--- src/rtl/sram_like_request_buffer_if.sv ---
// sram_like_request_buffer_if
//   Bundles the upstream request/response handshake and the SRAM-like bus
//   signals of one sram_like_request_buffer instance.
//   Signal groups:
//     req_*  : pipeline -> buffer request (valid/ready), write flag, strobe, address, data
//     resp_* : buffer -> pipeline response (valid/ready), write flag, read data
//     bus_*  : buffer <-> SRAM-like bus (req/addr_ok request phase, data_ok/rdata response phase)
//   Modports:
//     slave  : the buffer's view (serves the pipeline port, drives the bus)
//     master : the environment's view (pipeline plus memory system)
interface sram_like_request_buffer_if #(
  parameter int ADDR_WIDTH = 32,
  parameter int DATA_WIDTH = 32
);
  localparam int STRB_WIDTH = DATA_WIDTH / 8;

  logic                  req_valid;
  logic                  req_ready;
  logic                  req_write;
  logic [STRB_WIDTH-1:0] req_strobe;
  logic [ADDR_WIDTH-1:0] req_address;
  logic [DATA_WIDTH-1:0] req_write_data;

  logic                  resp_valid;
  logic                  resp_ready;
  logic                  resp_write;
  logic [DATA_WIDTH-1:0] resp_data;

  logic                  bus_req;
  logic                  bus_wr;
  logic [STRB_WIDTH-1:0] bus_wstrb;
  logic [ADDR_WIDTH-1:0] bus_addr;
  logic [DATA_WIDTH-1:0] bus_wdata;
  logic                  bus_addr_ok;
  logic                  bus_data_ok;
  logic [DATA_WIDTH-1:0] bus_rdata;

  modport slave (
    input  req_valid, req_write, req_strobe, req_address, req_write_data,
    output req_ready,
    output resp_valid, resp_write, resp_data,
    input  resp_ready,
    output bus_req, bus_wr, bus_wstrb, bus_addr, bus_wdata,
    input  bus_addr_ok, bus_data_ok, bus_rdata
  );

  modport master (
    output req_valid, req_write, req_strobe, req_address, req_write_data,
    input  req_ready,
    input  resp_valid, resp_write, resp_data,
    output resp_ready,
    input  bus_req, bus_wr, bus_wstrb, bus_addr, bus_wdata,
    output bus_addr_ok, bus_data_ok, bus_rdata
  );
endinterface

--- src/rtl/sram_like_request_buffer.sv ---
// sram_like_request_buffer
//   Bridges one valid/ready pipeline memory port onto an SRAM-like bus
//   (req/addr_ok/data_ok) with up to MAX_OUTSTANDING requests in flight.
//   A one-entry pending register holds the accepted request and drives the
//   bus directly; bus responses return in order into a RESP_DEPTH FIFO whose
//   head drives resp_*. A flush cancels every accepted, unreturned request;
//   the responses of cancelled requests are counted off and dropped.
//   Ports:
//     clock       : single clock, rising edge
//     reset_      : asynchronous reset, active low
//     flush       : cancel all accepted requests that have not yet returned
//     bus_if      : request, response and SRAM-like bus signals (slave view)
//     outstanding : live plus cancelled requests currently on the bus
module sram_like_request_buffer #(
  parameter int ADDR_WIDTH      = 32,
  parameter int DATA_WIDTH      = 32,
  parameter int MAX_OUTSTANDING = 2,
  parameter int RESP_DEPTH      = 2,
  localparam int STRB_WIDTH     = DATA_WIDTH / 8,
  localparam int CNT_WIDTH      = $clog2(MAX_OUTSTANDING + 1)
) (
  input  logic                     clock,
  input  logic                     reset_,
  input  logic                     flush,
  sram_like_request_buffer_if.slave bus_if,
  output logic [CNT_WIDTH-1:0]     outstanding
);
  localparam int PTR_WIDTH  = (RESP_DEPTH > 1) ? $clog2(RESP_DEPTH) : 1;
  localparam int FCNT_WIDTH = $clog2(RESP_DEPTH + 1);

  logic                  pending_valid_q, pending_valid_d;
  logic                  pending_cancel_q, pending_cancel_d;
  logic                  pending_write_q, pending_write_d;
  logic [STRB_WIDTH-1:0] pending_strobe_q, pending_strobe_d;
  logic [ADDR_WIDTH-1:0] pending_addr_q, pending_addr_d;
  logic [DATA_WIDTH-1:0] pending_wdata_q, pending_wdata_d;

  logic [CNT_WIDTH-1:0]  outstanding_q, outstanding_d;
  logic [CNT_WIDTH-1:0]  cancel_count_q, cancel_count_d;
  logic [CNT_WIDTH-1:0]  live;
  logic [CNT_WIDTH-1:0]  slot;
  // Write flag of each request on the bus, oldest in bit 0.
  logic [MAX_OUTSTANDING-1:0] inflight_write_q, inflight_write_d;

  logic [PTR_WIDTH-1:0]  rd_ptr_q, rd_ptr_d;
  logic [PTR_WIDTH-1:0]  wr_ptr_q, wr_ptr_d;
  logic [FCNT_WIDTH-1:0] fifo_count_q, fifo_count_d;
  logic                  fifo_write_q [RESP_DEPTH];
  logic [DATA_WIDTH-1:0] fifo_data_q  [RESP_DEPTH];

  logic                  accept, addr_hs, drop, push, pop, issue_ok;
  logic                  push_write;
  logic [DATA_WIDTH-1:0] push_data;

  function automatic logic [PTR_WIDTH-1:0] ptr_inc(input logic [PTR_WIDTH-1:0] p);
    return (32'(p) == 32'(RESP_DEPTH - 1)) ? '0 : p + 1'b1;
  endfunction

  // Cancelled requests still occupy the bus, so the outstanding cap counts
  // them too; the FIFO reservation only needs the live ones, because
  // cancelled data never enters the FIFO. Neither term can grow while a
  // request waits in pending, so bus_req stays high until addr_ok.
  assign live     = outstanding_q - cancel_count_q;
  assign issue_ok = (32'(outstanding_q) < 32'(MAX_OUTSTANDING)) &&
                    ((32'(live) + 32'(fifo_count_q)) < 32'(RESP_DEPTH));

  assign bus_if.req_ready  = !pending_valid_q && !flush;
  assign bus_if.bus_req    = pending_valid_q && issue_ok;
  assign bus_if.bus_wr     = pending_write_q;
  assign bus_if.bus_wstrb  = pending_strobe_q;
  assign bus_if.bus_addr   = pending_addr_q;
  assign bus_if.bus_wdata  = pending_wdata_q;

  assign bus_if.resp_valid = (fifo_count_q != '0);
  assign bus_if.resp_write = bus_if.resp_valid && fifo_write_q[rd_ptr_q];
  assign bus_if.resp_data  = bus_if.resp_valid ? fifo_data_q[rd_ptr_q] : '0;
  assign outstanding       = outstanding_q;

  assign accept  = bus_if.req_valid && bus_if.req_ready;
  assign addr_hs = bus_if.bus_req && bus_if.bus_addr_ok;
  assign drop    = bus_if.bus_data_ok && (cancel_count_q != '0);
  // Data returning in the flush cycle belongs to a cancelled request.
  assign push    = bus_if.bus_data_ok && (cancel_count_q == '0) && !flush;
  assign pop     = bus_if.resp_valid && bus_if.resp_ready && !flush;

  assign push_write = inflight_write_q[0];
  assign push_data  = push_write ? '0 : bus_if.bus_rdata;
  assign slot       = outstanding_q - CNT_WIDTH'(bus_if.bus_data_ok);

  always_comb begin
    pending_valid_d  = pending_valid_q;
    pending_cancel_d = pending_cancel_q;
    pending_write_d  = pending_write_q;
    pending_strobe_d = pending_strobe_q;
    pending_addr_d   = pending_addr_q;
    pending_wdata_d  = pending_wdata_q;

    if (addr_hs) begin
      pending_valid_d  = 1'b0;
      pending_cancel_d = 1'b0;
    end else if (flush) begin
      // A request already shown on the bus must complete its address phase;
      // one not yet shown can simply vanish.
      if (bus_if.bus_req) begin
        pending_cancel_d = 1'b1;
      end else begin
        pending_valid_d  = 1'b0;
      end
    end

    if (accept) begin
      pending_valid_d  = 1'b1;
      pending_cancel_d = 1'b0;
      pending_write_d  = bus_if.req_write;
      pending_strobe_d = bus_if.req_strobe;
      pending_addr_d   = bus_if.req_address;
      pending_wdata_d  = bus_if.req_write_data;
    end
  end

  always_comb begin
    outstanding_d = outstanding_q + CNT_WIDTH'(addr_hs) - CNT_WIDTH'(bus_if.bus_data_ok);

    // On flush everything still on the bus after this edge is cancelled,
    // which is exactly the next outstanding value.
    if (flush) begin
      cancel_count_d = outstanding_d;
    end else begin
      cancel_count_d = cancel_count_q + CNT_WIDTH'(addr_hs && pending_cancel_q)
                       - CNT_WIDTH'(drop);
    end

    inflight_write_d = bus_if.bus_data_ok ? (inflight_write_q >> 1) : inflight_write_q;
    for (int i = 0; i < MAX_OUTSTANDING; i++) begin
      if (addr_hs && (slot == CNT_WIDTH'(i))) begin
        inflight_write_d[i] = pending_write_q;
      end
    end
  end

  always_comb begin
    rd_ptr_d     = rd_ptr_q;
    wr_ptr_d     = wr_ptr_q;
    fifo_count_d = fifo_count_q;
    if (flush) begin
      rd_ptr_d     = '0;
      wr_ptr_d     = '0;
      fifo_count_d = '0;
    end else begin
      if (push) wr_ptr_d = ptr_inc(wr_ptr_q);
      if (pop)  rd_ptr_d = ptr_inc(rd_ptr_q);
      fifo_count_d = fifo_count_q + FCNT_WIDTH'(push) - FCNT_WIDTH'(pop);
    end
  end

  always_ff @(posedge clock or negedge reset_) begin
    if (!reset_) begin
      pending_valid_q  <= 1'b0;
      pending_cancel_q <= 1'b0;
      pending_write_q  <= 1'b0;
      pending_strobe_q <= '0;
      pending_addr_q   <= '0;
      pending_wdata_q  <= '0;
      outstanding_q    <= '0;
      cancel_count_q   <= '0;
      inflight_write_q <= '0;
      rd_ptr_q         <= '0;
      wr_ptr_q         <= '0;
      fifo_count_q     <= '0;
    end else begin
      pending_valid_q  <= pending_valid_d;
      pending_cancel_q <= pending_cancel_d;
      pending_write_q  <= pending_write_d;
      pending_strobe_q <= pending_strobe_d;
      pending_addr_q   <= pending_addr_d;
      pending_wdata_q  <= pending_wdata_d;
      outstanding_q    <= outstanding_d;
      cancel_count_q   <= cancel_count_d;
      inflight_write_q <= inflight_write_d;
      rd_ptr_q         <= rd_ptr_d;
      wr_ptr_q         <= wr_ptr_d;
      fifo_count_q     <= fifo_count_d;
    end
  end

  // Storage needs no reset: entries are only visible behind fifo_count_q.
  always_ff @(posedge clock) begin
    if (push) begin
      fifo_data_q[wr_ptr_q]  <= push_data;
      fifo_write_q[wr_ptr_q] <= push_write;
    end
  end

  a_no_fifo_overflow: assert property (@(posedge clock) disable iff (!reset_)
    !(push && (32'(fifo_count_q) >= 32'(RESP_DEPTH))))
    else $fatal(1, "response FIFO overflow");

endmodule

--- src/flat_wrapper.sv ---
// flat-port wrapper written by rule: the top's interface ports become plain ports
module sram_like_request_buffer_flat 
#(
  parameter int ADDR_WIDTH      = 32,
  parameter int DATA_WIDTH      = 32,
  parameter int MAX_OUTSTANDING = 2,
  parameter int RESP_DEPTH      = 2,
  localparam int STRB_WIDTH     = DATA_WIDTH / 8,
  localparam int CNT_WIDTH      = $clog2(MAX_OUTSTANDING + 1)
)
  (clock, reset_, flush, outstanding, bus_if_req_valid, bus_if_req_write, bus_if_req_strobe, bus_if_req_address, bus_if_req_write_data, bus_if_req_ready, bus_if_resp_valid, bus_if_resp_write, bus_if_resp_data, bus_if_resp_ready, bus_if_bus_req, bus_if_bus_wr, bus_if_bus_wstrb, bus_if_bus_addr, bus_if_bus_wdata, bus_if_bus_addr_ok, bus_if_bus_data_ok, bus_if_bus_rdata);
  sram_like_request_buffer_if #(.ADDR_WIDTH(ADDR_WIDTH), .DATA_WIDTH(DATA_WIDTH)) bus_if_i ();
  input  logic clock;
  input  logic reset_;
  input  logic flush;
  output logic [CNT_WIDTH-1:0] outstanding;
  input wire logic [$bits(bus_if_i.req_valid)-1:0] bus_if_req_valid;
  input wire logic [$bits(bus_if_i.req_write)-1:0] bus_if_req_write;
  input wire logic [$bits(bus_if_i.req_strobe)-1:0] bus_if_req_strobe;
  input wire logic [$bits(bus_if_i.req_address)-1:0] bus_if_req_address;
  input wire logic [$bits(bus_if_i.req_write_data)-1:0] bus_if_req_write_data;
  output wire logic [$bits(bus_if_i.req_ready)-1:0] bus_if_req_ready;
  output wire logic [$bits(bus_if_i.resp_valid)-1:0] bus_if_resp_valid;
  output wire logic [$bits(bus_if_i.resp_write)-1:0] bus_if_resp_write;
  output wire logic [$bits(bus_if_i.resp_data)-1:0] bus_if_resp_data;
  input wire logic [$bits(bus_if_i.resp_ready)-1:0] bus_if_resp_ready;
  output wire logic [$bits(bus_if_i.bus_req)-1:0] bus_if_bus_req;
  output wire logic [$bits(bus_if_i.bus_wr)-1:0] bus_if_bus_wr;
  output wire logic [$bits(bus_if_i.bus_wstrb)-1:0] bus_if_bus_wstrb;
  output wire logic [$bits(bus_if_i.bus_addr)-1:0] bus_if_bus_addr;
  output wire logic [$bits(bus_if_i.bus_wdata)-1:0] bus_if_bus_wdata;
  input wire logic [$bits(bus_if_i.bus_addr_ok)-1:0] bus_if_bus_addr_ok;
  input wire logic [$bits(bus_if_i.bus_data_ok)-1:0] bus_if_bus_data_ok;
  input wire logic [$bits(bus_if_i.bus_rdata)-1:0] bus_if_bus_rdata;
  assign bus_if_i.req_valid = bus_if_req_valid;
  assign bus_if_i.req_write = bus_if_req_write;
  assign bus_if_i.req_strobe = bus_if_req_strobe;
  assign bus_if_i.req_address = bus_if_req_address;
  assign bus_if_i.req_write_data = bus_if_req_write_data;
  assign bus_if_req_ready = bus_if_i.req_ready;
  assign bus_if_resp_valid = bus_if_i.resp_valid;
  assign bus_if_resp_write = bus_if_i.resp_write;
  assign bus_if_resp_data = bus_if_i.resp_data;
  assign bus_if_i.resp_ready = bus_if_resp_ready;
  assign bus_if_bus_req = bus_if_i.bus_req;
  assign bus_if_bus_wr = bus_if_i.bus_wr;
  assign bus_if_bus_wstrb = bus_if_i.bus_wstrb;
  assign bus_if_bus_addr = bus_if_i.bus_addr;
  assign bus_if_bus_wdata = bus_if_i.bus_wdata;
  assign bus_if_i.bus_addr_ok = bus_if_bus_addr_ok;
  assign bus_if_i.bus_data_ok = bus_if_bus_data_ok;
  assign bus_if_i.bus_rdata = bus_if_bus_rdata;
  sram_like_request_buffer #(.ADDR_WIDTH(ADDR_WIDTH), .DATA_WIDTH(DATA_WIDTH), .MAX_OUTSTANDING(MAX_OUTSTANDING), .RESP_DEPTH(RESP_DEPTH)) u_core (.clock(clock), .reset_(reset_), .flush(flush), .bus_if(bus_if_i), .outstanding(outstanding));
endmodule
--- config.mk ---
export PLATFORM = asap7
export DESIGN_NAME = sram_like_request_buffer_flat
export DESIGN_NICKNAME = d
export VERILOG_FILES = /design/src/rtl/sram_like_request_buffer_if.sv /design/src/rtl/sram_like_request_buffer.sv /design/src/flat_wrapper.sv
export SDC_FILE = /design/constraint.sdc
export NUM_CORES = 1
export LEC_CHECK = 0
export BUFFER_PORTS_ARGS = -buffer_cell BUFx2_ASAP7_75t_R
export CORE_MARGIN = 2
export CORE_UTILIZATION = 45
export CORNER = BC
export CTS_BUF_LIST = BUFx4_ASAP7_75t_R BUFx8_ASAP7_75t_R
export CTS_CLUSTER_DIAMETER = 10
export DETAILED_ROUTE_END_ITERATION = 8
export HOLD_SLACK_MARGIN = 3.0
export PLACE_DENSITY_LB_ADDON = 0.08
export SLEW_MARGIN = 40
export SYNTH_ARGS = -nofsm -noshare
export SYNTH_HDL_FRONTEND = slang
export SYNTH_SLANG_ARGS = --single-unit
--- constraint.sdc ---
# times in ps, capacitances in fF
create_clock -name clock -period 190 [get_ports clock]
set_input_delay 0 -clock clock [delete_from_list [all_inputs] [get_ports clock]]
set_output_delay 0 -clock clock [all_outputs]
set_load 0.5 [all_outputs]
==> impl_metrics.env, run 1 <==
export IMPL_run_status="finished, violations left"
export IMPL_violations="negative setup slack"
export IMPL_rows=54
export IMPL_post_synth_top_area_cell="DFFASRHQNx1"
export IMPL_worst_slack_ps=-24.29
export IMPL_synth_most_common_cell="AO21x1"
export IMPL_cap_violations=0
export IMPL_final_area_um2=157.5
export IMPL_synth_area_leaders="DFFASRHQNx1 (31%), DFFHQNx1 (19%), AO21x1 (12%)"
export IMPL_yosys_warnings=1
export IMPL_num_io_pins=215
export IMPL_grt_max_degree=71
export IMPL_crit_chain="BUFx10, NAND2x1, OA211x2, BUFx3"
export IMPL_fin_hold_ws_ps=7.088
export IMPL_grt_pass1_vias=7843
export IMPL_postPlaceCellArea_um2=120.6
export IMPL_insertedDiodeCount=0
export IMPL_grt_ovfl_total=0
export IMPL_vias=9201
export IMPL_area_delta_synth_final_pct=59.57
export IMPL_nNetsFinal=1575
export IMPL_grt_pass1_wl_um=3926
export IMPL_fmax_mhz=4667
export IMPL_dr_pass1_iters=4
export IMPL_drt_initial_drc_count=189
export IMPL_clock_sinks=147
export IMPL_die_y_um=18.81
export IMPL_cts_max_path_buffers=2
export IMPL_irDropWorstVdd_uv=10550
export IMPL_finalSetupTns_ps=-672.6
export IMPL_min_period_ps=214.3
export IMPL_dp_hpwl_um=1672
export IMPL_finalCritPeriodShare=1.128
export IMPL_ant_nets=0
export IMPL_clock_skew_ps=3.889
export IMPL_drive_above_1_share=0.5963
export IMPL_crit_path_end_kind="primary output"
export IMPL_clk_pin_slew_ps=13
export IMPL_synth_top_area_frac=0.3111
export IMPL_slew_headroom=0.6467
export IMPL_worstPathRequired_ps=190
export IMPL_hold_violations=0
export IMPL_clk_latency_ps=58
export IMPL_rsz0062_at_grt="yes"
export IMPL_wl_m2_um=933
export IMPL_cp_slowest_stage_delay_ps=46
export IMPL_dominantRegCellSynth="DFFASRHQNx1"
export IMPL_cts_max_level=4
export IMPL_cts_buffers=17
export IMPL_syn_instance_count=737
export IMPL_cts_tree="done"
export IMPL_syn_avg_cell_area_um2=0.1339
export IMPL_critPathLaunchType="flop"
export IMPL_finalMaxSlewViolations=0
export IMPL_multi_input_area_um2=40.65
export IMPL_drc=0
export IMPL_hold_class="primary input to flop"
export IMPL_wl_m3_um=1341
export IMPL_crit_slowest_cell="DFFASRHQNx1"
export IMPL_routed_wl_m4_um=390
export IMPL_synthArstFlopShare=0.5510
export IMPL_io_buffer_count=214
export IMPL_synth_seq_cells=147
export IMPL_cp_arrival_ps=214
export IMPL_wl_um=2793
export IMPL_post_place_ws_ps=-2.391
export IMPL_die_width_um=18.81
export IMPL_track_usage=0.08408
export IMPL_synthTopCellsByCount="AO21x1 (135), INVx1 (112), AND2x2 (108)"
export IMPL_power_leakage_nw=89.47
export IMPL_synth_seq_area_share=0.5061
export IMPL_nFillCells=1058
export IMPL_post_drt_wl_per_cell_um=1.760
export IMPL_tightestPinTransition_ps=113.1
export IMPL_regArea_um2=49.95
export IMPL_power_density_nw_per_um2=33950
export IMPL_synth_distinct_cells=31
export IMPL_r2r_slack_ps=-14
export IMPL_die_area_um2=353.8
export IMPL_setup_viol=67
export IMPL_gp_congestion=0.5619
export IMPL_crit_fanout=56
export IMPL_via_per_inst=5.798
export IMPL_core_area_um2=214.9
export IMPL_root_buffer="BUFx4"
export IMPL_finish_utilization=0.7328
export IMPL_synth_cell_area_um2=98.71
export IMPL_start_util=0.4592
export IMPL_worstSetupPathType="flop to primary output"
[cells by family after synthesis]
group | count (synthesis) | share of synthesized area
other cells | 1 | 0.0004431
simple gates | 233 | 0.2078
flops | 147 | 0.5061
xor+xnor | 11 | 0.01817
buf+inv | 160 | 0.08804
compound gates | 185 | 0.1795
[sequential cells by signal (all words and copies together) (netlist names), 4 cells and up]
name and count:
u_core.bus_if.bus_addr 32, u_core.bus_if.bus_wdata 32, u_core.bus_if.bus_wstrb 4, u_core.fifo_data_q 64
[worst max-delay path: cells and delay by family (launching register included)]
kind | cells | cell delay (ps)
flip-flops | 1 | 46
buffers and inverters | 2 | 40
AO/OA/AOI/OAI | 1 | 22
AND/OR/NAND/NOR | 1 | 22
[metal layers]
layer / vias to the layer above / part of all wire / GRT usage
M1: 3685 / - / -
M2: 4773 / 0.33 / 0.1658
M3: 605 / 0.48 / 0.1576
M4: 136 / 0.14 / 0.06103
M5: 2 / 0.045 / 0.03119
M6: 0 / 0 / 0
M7: - / 0 / 0
[worst paths after layout]
kind	start	to	depth (start not counted)
max in group asynchronous	reset_	u_core.bus_if.bus_addr[3]$_DFFE_PN0P_	8
worst min-delay path	bus_if_bus_addr_ok	u_core.pending_cancel_q$_DFFE_PN0P_	6
worst max register to register	u_core.pending_valid_q$_DFFE_PN0P_	u_core.bus_if.bus_addr[26]$_DFFE_PN0P_	6
worst max-delay path	u_core.rd_ptr_q$_DFFE_PN0P_	bus_if_resp_data[26]	4
min in group asynchronous	reset_	u_core.bus_if.bus_wdata[15]$_DFFE_PN0P_	7
worst min register to register	u_core.bus_if.bus_wr$_DFFE_PN0P_	u_core.inflight_write_q[0]$_DFFE_PN0P_	1
[cell usage in the layout (no fill, tap or decap), types with 2 or more instances in the layout]
cell	instances
AND2x2	107
AND3x1	7
AND5x2	2
AO21x1	135
AOI21x1	2
BUFx10	2
BUFx2	630
BUFx3	35
BUFx4	2
BUFx4f	2
BUFx6f	9
BUFx8	16
DFFASRHQNx1	81
DFFHQNx1	66
INVx1	111
INVx2	3
INVx3	5
INVx4	4
INVx5	2
NAND2x1	38
NAND2x2	2
NOR2x1	64
OA211x2	34
OA21x2	8
OAI21x1	2
OR2x2	5
OR3x1	3
TIEHIx1	81
XNOR2x1	2
XNOR2x2	7
XOR2x2	2
[power by group]
part / internal (mW) / switching, mW / leakage, nW
registers: 1.82 / 0.275 / 19.5
logic: 1.38 / 0.950 / 66.6
clock network: 0.446 / 0.476 / 3.38
total: 3.65 / 1.70 / 89.5
[cell type report]
class,count,share of cell area
tap,108,0.01999
clock inverter,13,0.008238
sequential,147,0.3171
multi-input combinational,429,0.2581
timing repair buffer,678,0.3234
tie,81,0.02249
clock buffer,18,0.01907
inverter,113,0.03157
[repair_timing]
item / in CTS / in global routing
hold buffers: 234 / 197
gates resized for setup: 9 / 23
setup buffers: 3 / 1
pin swaps: 0 / 5
cloned: 1 / 0
endpoints found under the setup margin: 40 / 98
hold endpoints to repair: 213 / 95
[stage by stage]
stage                     cells  total power, mW
after global routing       1587            5.530
after CTS                  1389            5.179
final                      1587            5.348
after global placement     1120            4.002
after detailed placement   1120            4.011
after floorplan             817            3.512
No activity file was read; power rests on OpenSTA's default activity.
==> run 2: changes to the inputs <==
Settings changed: ABC_AREA set to 1, PLACE_DENSITY set to 0.76, PLACE_DENSITY_LB_ADDON 0.08 to unset.
==> impl_metrics.env, run 2 <==
export IMPL_critPathLaunchType="flop"
export IMPL_worstSetupPathType="flop to primary output"
export IMPL_yosys_warnings=1
export IMPL_violations="negative setup slack"
export IMPL_cts_buffers=17
export IMPL_cp_arrival_ps=201
export IMPL_largest_reg_flops=64
export IMPL_fmax_mhz=4966
export IMPL_worstSetupEndpoint="bus_if_bus_req"
export IMPL_tightestPinTransition_ps=88.58
export IMPL_yosys_area_share_adder=0
export IMPL_power_leakage_nw=92.45
export IMPL_dr_pass1_iters=4
export IMPL_drc=0
export IMPL_run_status="finished, violations left"
export IMPL_worst_slack_ps=-11.36
export IMPL_track_usage=0.1069
export IMPL_synth_seq_cells=147
export IMPL_rows=54
export IMPL_p_total_mw=4.880
export IMPL_area_delta_synth_final_pct=61.36
export IMPL_grt_pass1_vias=8648
export IMPL_io_buffer_count=214
export IMPL_syn_instance_count=751
export IMPL_crit_fanout=5
export IMPL_final_area_um2=158.2
export IMPL_ant_nets=0
export IMPL_synth_area_leaders="DFFASRHQNx1 (31%), DFFHQNx1 (20%), AO21x1 (13%)"
export IMPL_syn_avg_cell_area_um2=0.1305
export IMPL_synthSimpleGateAreaFrac=0.1530
export IMPL_mostFrequentLayoutCells="BUFx2 (610), INVx1 (149), AO21x1 (145)"
export IMPL_cap_violations=0
export IMPL_core_area_um2=214.2
export IMPL_clock_skew_ps=4.183
export IMPL_synth_comb_area_leader="compound AO/OA/AOI/OAI gates"
export IMPL_finalMaxSlewViolations=0
export IMPL_finalCritPeriodShare=1.060
export IMPL_synthTopCellsByCount="INVx1 (151), AO21x1 (145), AND3x1 (138)"
export IMPL_r2r_end="u_core.cancel_count_q[1]$_DFF_PN0_"
export IMPL_clock_sinks=147
export IMPL_slew_headroom=0.7232
export IMPL_die_area_um2=351.9
export IMPL_insertedDiodeCount=0
export IMPL_irDropWorstVdd_uv=9245
export IMPL_num_io_pins=215
export IMPL_cts_max_path_buffers=2
export IMPL_post_drt_wl_per_cell_um=2.313
export IMPL_crit_path_end_kind="primary output"
export IMPL_dp_hpwl_um=1800
export IMPL_grt_max_degree=57
export IMPL_cp_startpoint="u_core.cancel_count_q[0]$_DFF_PN0_"
export IMPL_min_period_ps=201.4
export IMPL_synth_compound_area_frac=0.2131
export IMPL_clk_pin_slew_ps=15
export IMPL_gp_congestion=0.5707
export IMPL_cts_tree="done"
export IMPL_synth_xor_area_frac=0.01353
export IMPL_clk_latency_ps=59
export IMPL_rr_worst_depth=10
export IMPL_dominantRegCellSynth="DFFASRHQNx1"
export IMPL_synth_most_common_cell="INVx1"
export IMPL_grt_ovfl_total=0
export IMPL_root_buffer="BUFx4"
export IMPL_synth_distinct_cells=27
export IMPL_post_place_ws_ps=-7.434
export IMPL_synth_cell_area_um2=98.04
export IMPL_vias=10550
export IMPL_synth_seq_area_share=0.5095
export IMPL_postPlaceCellArea_um2=119.4
export IMPL_synthArstFlopShare=0.5510
export IMPL_setup_viol=38
export IMPL_r2r_start="u_core.cancel_count_q[0]$_DFF_PN0_"
export IMPL_wl_um=3717
export IMPL_cts_max_level=4
export IMPL_post_synth_top_area_cell="DFFASRHQNx1"
export IMPL_rsz0062_at_grt="yes"
export IMPL_grt_pass1_wl_um=4732
export IMPL_hold_class="primary input to flop"
export IMPL_final_common_cell="BUFx2"
export IMPL_start_util=0.4578
export IMPL_drt_initial_drc_count=275
export IMPL_die_y_um=18.76
export IMPL_finish_utilization=0.7387
export IMPL_nNetsFinal=1594
export IMPL_drive_above_1_share=0.5417
export IMPL_die_width_um=18.76
export IMPL_top_register="u_core.fifo_data_q"
export IMPL_r2r_slack_ps=-11
export IMPL_hold_violations=0
export IMPL_power_density_nw_per_um2=30850
export IMPL_worstPathRequired_ps=190
export IMPL_synth_top_area_frac=0.3132
export IMPL_nFillCells=822
export IMPL_via_per_inst=6.566
[run 2: worst min path at each step]
stage / startpoint / to / slack, ps / cells after the start
6_report: bus_if_bus_data_ok / u_core.inflight_write_q[1]$_DFFE_PN0P_ / 5 / 6
5_1_grt: bus_if_req_write / u_core.bus_if.bus_wr$_DFFE_PN0P_ / 3 / 6
4_1_cts: bus_if_bus_rdata[5] / u_core.fifo_data_q[0][5]$_DFFE_PP_ / -37 / 3
3_5_place_dp: reset_ / u_core.bus_if.bus_wdata[24]$_DFFE_PN0P_ / 16 / 1
3_3_place_gp: reset_ / u_core.bus_if.bus_wdata[24]$_DFFE_PN0P_ / 15 / 1
2_1_floorplan: reset_ / u_core.bus_if.bus_addr[0]$_DFFE_PN0P_ / -17 / 0
[run 2: final cells by class]
type                    instances  area [µm²]  share of cell area
clock inverters                14       1.560            0.009862
flip-flops and latches        147       49.95              0.3158
clock buffers                  18       3.003             0.01899
multi-input cells             396       37.35              0.2361
repair buffers                690       52.84              0.3340
well taps                     108       3.149             0.01991
tie cells                      81       3.543             0.02240
inverters                     153       6.794             0.04295
[run 2: what timing repair did]
item / CTS / global route
gates cloned: 5 / 0
endpoints found under the setup margin: 39 / 107
setup buffers: 8 / 3
hold buffers: 238 / 192
pin swaps: 2 / 4
hold endpoints to repair: 203 / 133
resized for setup: 62 / 8
[run 2: power breakdown]
| part | leakage [nW] | total, mW | internal, mW | switching (mW) |
|---|---|---|---|---|
| combinational | 69.1 | 1.99 | 1.06 | 0.935 |
| sequential | 19.7 | 1.90 | 1.74 | 0.156 |
| clock | 3.63 | 0.988 | 0.459 | 0.529 |
| total | 92.5 | 4.88 | 3.26 | 1.62 |
[run 2: kinds of logic after synthesis]
kind of cell / count (synthesis)
AOI/OAI and AO/OA: 224
xor gates and xnor gates: 8
buffers and inverters: 207
DFF: 147
other: 1
and+or+nand+nor: 164
[run 2: critical path, stage by stage (launching register included)]
cell	delay (ps)
DFFASRHQNx1	58
INVx1	16
NAND3x1	12
NAND2x2	13
NOR2x2	13
BUFx3	16
BUFx3	13
[run 2: routing by layer]
layer  wire [µm]  GRT usage  part of all wire  vias to the layer above
M7             3  0.0008146           0.00081                        -
M6             4  0.0007022            0.0011                        2
M5           223    0.03904             0.060                        4
M4           617    0.05809              0.17                      196
M3          1828     0.2156              0.49                     1172
M2          1040     0.2108              0.28                     5365
M1             -          -                 -                     3812
[run 2: stage by stage]
stage	instances	hold WS [ps]	TNS (ps)
2_1_floorplan	831	-16.90	0
3_3_place_gp	1129	15.45	-3.768
3_5_place_dp	1129	15.93	-13.15
4_1_cts	1412	-37.33	-309.8
5_1_grt	1607	3.215	-592.0
6_report	1607	5.386	-291.9
